$ cat src/rtl/bpred_pkg.sv
// Shared types for the 2-bit saturating branch predictor controller.
// Counter encoding, saturating update and controller state.
package bpred_pkg;

   typedef enum logic [1:0] {
      STRONG_NT = 2'd0,
      WEAK_NT   = 2'd1,
      WEAK_T    = 2'd2,
      STRONG_T  = 2'd3
   } ctr_t;

   typedef enum logic {
      INIT = 1'b0,
      RUN  = 1'b1
   } ctrl_state_t;

   localparam ctr_t CTR_INIT = WEAK_NT;

   function automatic ctr_t ctr_next(input ctr_t c, input logic taken);
      ctr_t n;
      n = c;
      unique case (c)
         STRONG_NT: n = taken ? WEAK_NT  : STRONG_NT;
         WEAK_NT:   n = taken ? WEAK_T   : STRONG_NT;
         WEAK_T:    n = taken ? STRONG_T : WEAK_NT;
         STRONG_T:  n = taken ? STRONG_T : WEAK_T;
         default:   n = c;
      endcase
      return n;
   endfunction

endpackage

$ cat src/rtl/bpred_inflight_fifo.sv
// In-order queue of outstanding predictions ({idx, pred}).
// Synchronous reset and clear; no pass-through when full.
module bpred_inflight_fifo #(
   parameter int IDX_W = 6,
   parameter int DEPTH = 4
) (
   input  logic             clk,
   input  logic             reset,
   input  logic             clear_i,
   input  logic             push_i,
   input  logic [IDX_W-1:0] push_idx_i,
   input  logic             push_pred_i,
   input  logic             pop_i,
   output logic [IDX_W-1:0] head_idx_o,
   output logic             head_pred_o,
   output logic             full_o,
   output logic             empty_o
);

   localparam int PW = (DEPTH > 1) ? $clog2(DEPTH) : 1;

   logic [IDX_W-1:0] idx_q  [DEPTH];
   logic             pred_q [DEPTH];
   logic [PW-1:0]    wr_q, wr_d;
   logic [PW-1:0]    rd_q, rd_d;
   logic [PW:0]      cnt_q, cnt_d;

   always_comb begin
      wr_d  = push_i ? wr_q + 1'b1 : wr_q;
      rd_d  = pop_i  ? rd_q + 1'b1 : rd_q;
      cnt_d = cnt_q;
      unique case ({push_i, pop_i})
         2'b10:   cnt_d = cnt_q + 1'b1;
         2'b01:   cnt_d = cnt_q - 1'b1;
         default: cnt_d = cnt_q;
      endcase
   end

   always_ff @(posedge clk) begin
      if (reset || clear_i) begin
         wr_q  <= '0;
         rd_q  <= '0;
         cnt_q <= '0;
      end else begin
         wr_q  <= wr_d;
         rd_q  <= rd_d;
         cnt_q <= cnt_d;
      end
   end

   always_ff @(posedge clk) begin
      if (push_i) begin
         idx_q[wr_q]  <= push_idx_i;
         pred_q[wr_q] <= push_pred_i;
      end
   end

   assign head_idx_o  = idx_q[rd_q];
   assign head_pred_o = pred_q[rd_q];
   assign full_o      = (cnt_q == (PW+1)'(DEPTH));
   assign empty_o     = (cnt_q == '0);

endmodule

$ cat src/rtl/bpred_table_ctrl.sv
// Branch predictor table controller: init sweep, lookup, in-order resolve.
// Define BPRED_GSHARE_EN to XOR a global history register into the index.
module bpred_table_ctrl
   import bpred_pkg::*;
#(
   parameter int ENTRIES = 64,
   parameter int PC_W    = 32,
   parameter int DEPTH   = 4
) (
   input  logic            clk,
   input  logic            reset,
   input  logic            lookup_valid,
   input  logic [PC_W-1:0] lookup_pc,
   output logic            lookup_ready,
   output logic            pred_taken,
   input  logic            resolve_valid,
   input  logic            resolve_taken,
   input  logic            flush,
   output logic            mispredict,
   output logic            init_busy
);

   localparam int IDX_W = $clog2(ENTRIES);

   ctrl_state_t      state_q, state_d;
   logic [IDX_W-1:0] ptr_q, ptr_d;
   logic             mispredict_q, mispredict_d;
   ctr_t             tbl_q [ENTRIES];

   logic [IDX_W-1:0] lookup_idx;
   logic [IDX_W-1:0] head_idx;
   logic             head_pred;
   logic             q_full, q_empty;
   logic             run, push, pop;

   logic unused_pc;
   assign unused_pc = ^{lookup_pc[PC_W-1:IDX_W+2], lookup_pc[1:0]};

`ifdef BPRED_GSHARE_EN
   logic [IDX_W-1:0] ghr_q;

   always_ff @(posedge clk) begin
      if (reset)
         ghr_q <= '0;
      else if (pop)
         ghr_q <= {ghr_q[IDX_W-2:0], resolve_taken};
   end

   assign lookup_idx = lookup_pc[IDX_W+1:2] ^ ghr_q;
`else
   assign lookup_idx = lookup_pc[IDX_W+1:2];
`endif

   assign run          = (state_q == RUN);
   assign init_busy    = ~run;
   assign lookup_ready = run & ~q_full;
   assign pred_taken   = tbl_q[lookup_idx][1];
   assign push         = lookup_valid & lookup_ready & ~flush;
   assign pop          = run & resolve_valid & ~q_empty & ~flush;
   assign mispredict   = mispredict_q;

   always_comb begin
      state_d      = state_q;
      ptr_d        = ptr_q;
      mispredict_d = pop & (head_pred ^ resolve_taken);
      if (!run) begin
         ptr_d = ptr_q + 1'b1;
         if (ptr_q == IDX_W'(ENTRIES - 1))
            state_d = RUN;
      end
   end

   always_ff @(posedge clk) begin
      if (reset) begin
         state_q      <= INIT;
         ptr_q        <= '0;
         mispredict_q <= 1'b0;
      end else begin
         state_q      <= state_d;
         ptr_q        <= ptr_d;
         mispredict_q <= mispredict_d;
      end
   end

   // Counters are cleared by the sweep rather than by reset.
   always_ff @(posedge clk) begin
      if (!reset) begin
         if (!run)
            tbl_q[ptr_q] <= CTR_INIT;
         else if (pop)
            tbl_q[head_idx] <= ctr_next(tbl_q[head_idx], resolve_taken);
      end
   end

   bpred_inflight_fifo #(
      .IDX_W (IDX_W),
      .DEPTH (DEPTH)
   ) u_fifo (
      .clk         (clk),
      .reset       (reset),
      .clear_i     (flush),
      .push_i      (push),
      .push_idx_i  (lookup_idx),
      .push_pred_i (pred_taken),
      .pop_i       (pop),
      .head_idx_o  (head_idx),
      .head_pred_o (head_pred),
      .full_o      (q_full),
      .empty_o     (q_empty)
   );

endmodule
$ cat config.mk
export PLATFORM = asap7
export DESIGN_NAME = bpred_table_ctrl
export DESIGN_NICKNAME = d
export VERILOG_FILES = /design/src/rtl/bpred_pkg.sv /design/src/rtl/bpred_inflight_fifo.sv /design/src/rtl/bpred_table_ctrl.sv
export SDC_FILE = /design/constraint.sdc
export NUM_CORES = 1
export LEC_CHECK = 0
export BUFFER_PORTS_ARGS = -buffer_cell BUFx2_ASAP7_75t_R
export CAP_MARGIN = 20
export CORE_MARGIN = 1.5
export CORE_UTILIZATION = 62
export CORNER = TC
export CTS_CLUSTER_DIAMETER = 20
export CTS_CLUSTER_SIZE = 10
export DETAILED_ROUTE_END_ITERATION = 6
export GPL_TIMING_DRIVEN = 0
export PLACE_DENSITY = 0.94
export SLEW_MARGIN = 40
export SYNTH_ARGS = -nofsm -noshare
export SYNTH_HDL_FRONTEND = slang
export SYNTH_SLANG_ARGS = --single-unit
$ cat constraint.sdc
# times in ps, capacitances in fF
create_clock -name clk -period 988 [get_ports clk]
set_clock_uncertainty 15 [all_clocks]
set_input_delay 197.6 -clock clk [delete_from_list [all_inputs] [get_ports clk]]
set_output_delay 197.6 -clock clk [all_outputs]
set_load 5 [all_outputs]
==> impl_metrics.json <==
{
  "rsz0062_at_grt": "no",
  "core_area_sq_um": 225,
  "fillers": 1103,
  "timing.hold.ws_ps": 50.3,
  "synth_area_sq_um": 143,
  "slew_headroom_pct": 37.4,
  "hold_buffers": 0,
  "yosysUniqueCellTypes": 28,
  "setup_tns_ps": 0,
  "ys_seq_area_share_pct": 35.3,
  "syn_nets": 1220,
  "vias_per_cell": 8.35,
  "final_common_cell": "OA21x2",
  "cts_made_buffers": 17,
  "final_util_pct": 68.0,
  "hold_viol": 0,
  "dp.cells": 1305,
  "period_share_pct": 75.0,
  "tightest_slew_ps": 200,
  "htree_num_levels": 4,
  "grt_max_degree": 19,
  "port_buffers": 13,
  "first_pass_iters": 4,
  "run_status": "finished clean",
  "cp.required_ps": 775,
  "worstPathMaxFanout": 10,
  "grt_pass1_vias": 9951,
  "n_antenna_cell": 0,
  "final_cell_count_no_fill": 1337,
  "totalPowerFinal_uw": 466,
  "fp.dieW_microns": 18.2,
  "first_iter_violations": 213,
  "ioPinCount": 42,
  "yosysWarnings": 1,
  "finalSetupViolCount": 0,
  "synth.area.top_cells": "DFFHQNx1, OA21x2, NAND2x1, OR3x1, AO21x1",
  "power_density_mw_per_mm2": 3050,
  "layout_common_cells": "OA21x2, NAND2x1, DFFHQNx1, OR3x1, AO21x1",
  "clk_pin_slew_ps": 19,
  "post_dp_cell_area_sq_um": 147,
  "syn_area_per_cell_sq_um": 0.121,
  "clk_latency_ps": 90,
  "synthCells": 1182,
  "final_nets": 1252,
  "die_y_microns": 18.2,
  "max_freq_mhz": 1350,
  "wirelength_microns": 3520,
  "grt_overflow": 0,
  "root_buffer": "BUFx4",
  "cp.arrival_ps": 529,
  "post_cts.repair.setup_buffers": 0,
  "area_delta_synth_final_pct": 6.93,
  "rows": 55,
  "synth_top_area_share_pct": 35.3,
  "synth_area_leader_cell": "DFFHQNx1",
  "hold_class": "reg2reg",
  "fin_crit_ps": 741,
  "vdd_ir_drop_max_mv": 1.88,
  "worstSetupStartpointType": "input pin",
  "antenna_left": 0,
  "post_drt_wl_per_cell_microns": 2.63,
  "max_cap_violations": 0,
  "setup_ws_ps": 247,
  "drc": 0,
  "cts_buffer_depth": 2,
  "num_vias": 11162,
  "design_area_sq_um": 153,
  "grt_usage_pct": 12.8,
  "path_class": "in2out",
  "cts_resized": 0,
  "synth-seq-cells": 173,
  "grt_pass1_wl_microns": 5210,
  "drive_gt1_share_pct": 41.5,
  "report.final.slew_viol_count": 0,
  "p_leak_nw": 162,
  "start_util_pct": 63.6,
  "gp_congestion": 0.627,
  "dpl.hpwl_microns": 2440,
  "place_ws_ps": 254,
  "worstSetupEndpointType": "output port",
  "tritoncts": "done",
  "die_area_sq_um": 331,
  "cts.sinks": 173
}
cells by family (layout without fill, tap and decap cells):
| kind of cell | after synthesis | count (layout) | share of synthesized area (%) |
|---|---|---|---|
| flops | 173 | 173 | 35.3 |
| simple gates | 486 | 486 | 29.9 |
| buf+inv | 150 | 195 | 7.02 |
| compound gates | 365 | 365 | 26.9 |
| xor+xnor | 7 | 7 | 0.786 |
| fa+ha+maj | 1 | 1 | 0.0918 |
Yosys cell counts:
master    count
DFFHQNx1    173
AO21x1       78
OAI21x1       3
OR2x2        74
AOI21x1       7
BUFx3        11
AO22x1        1
OA211x2      44
NAND2x1     183
AOI211x1      1
NAND2x2       1
OR4x1         2
OR3x1       135
INVx3         1
AND2x2       22
BUFx6f       10
BUFx2        59
MAJx2         1
OA21x2      199
NOR2x1       29
AND4x1        2
INVx1        66
XOR2x2        1
XNOR2x2       6
AND3x1       34
OA22x2       32
BUFx4f        3
OR5x1         4
metal layers:
| metal | wire length, microns | track usage (%) |
|---|---|---|
| M3 | 1760 | 27.5 |
| M4 | 546 | 4.02 |
| M6 | 11 | 0 |
| M7 | 0 | 0 |
| M5 | 118 | 3.23 |
| M2 | 1080 | 27.1 |
final timing paths:
| path | slack [ps] | start | endpoint | cells after the start |
|---|---|---|---|---|
| worst max-delay path | 247 | lookup_pc[3] | pred_taken | 11 |
| worst min-delay path | 50 | tbl_q[30][0] | tbl_q[30][0] | 2 |
| worst max register to register | 381 | register | tbl_q[36][1] | 13 |
| worst min register to register | 50 | tbl_q[30][0] | tbl_q[30][0] | 2 |
worst max-delay path: stages:
cell	delay [ps]
BUFx2	22
BUFx2	41
BUFx2	45
OA211x2	39
OR3x1	30
AND3x1	18
OR3x1	30
AND3x1	19
AO21x1	24
BUFx2	27
BUFx2	31
layout make-up:
type / count / area, sq um / share of cell area [%]
sequential: 173 / 50.4 / 33.0
tap: 110 / 3.21 / 2.10
clock buffer: 17 / 3.37 / 2.20
multi-input combinational: 859 / 82.4 / 53.9
timing repair buffer: 13 / 0.948 / 0.620
buffer: 83 / 7.07 / 4.63
clock inverter: 15 / 2.38 / 1.56
inverter: 67 / 2.96 / 1.94
report_power, final:
group,leakage (nW),switching (mW),internal (mW)
sequential,37.1,0.00504,0.213
clock,7.38,0.0951,0.0820
combinational,118,0.0370,0.0333
state kept, by name (all words and copies together), names as in the netlist, named ones only:
name,flops
mispredict,1
ptr_q,6
run,1
tbl_q,128
u_fifo.cnt_q,3
u_fifo.idx_q,24
u_fifo.pred_q,4
u_fifo.rd_q,2
u_fifo.wr_q,2
(Power assumes the default switching activity.)
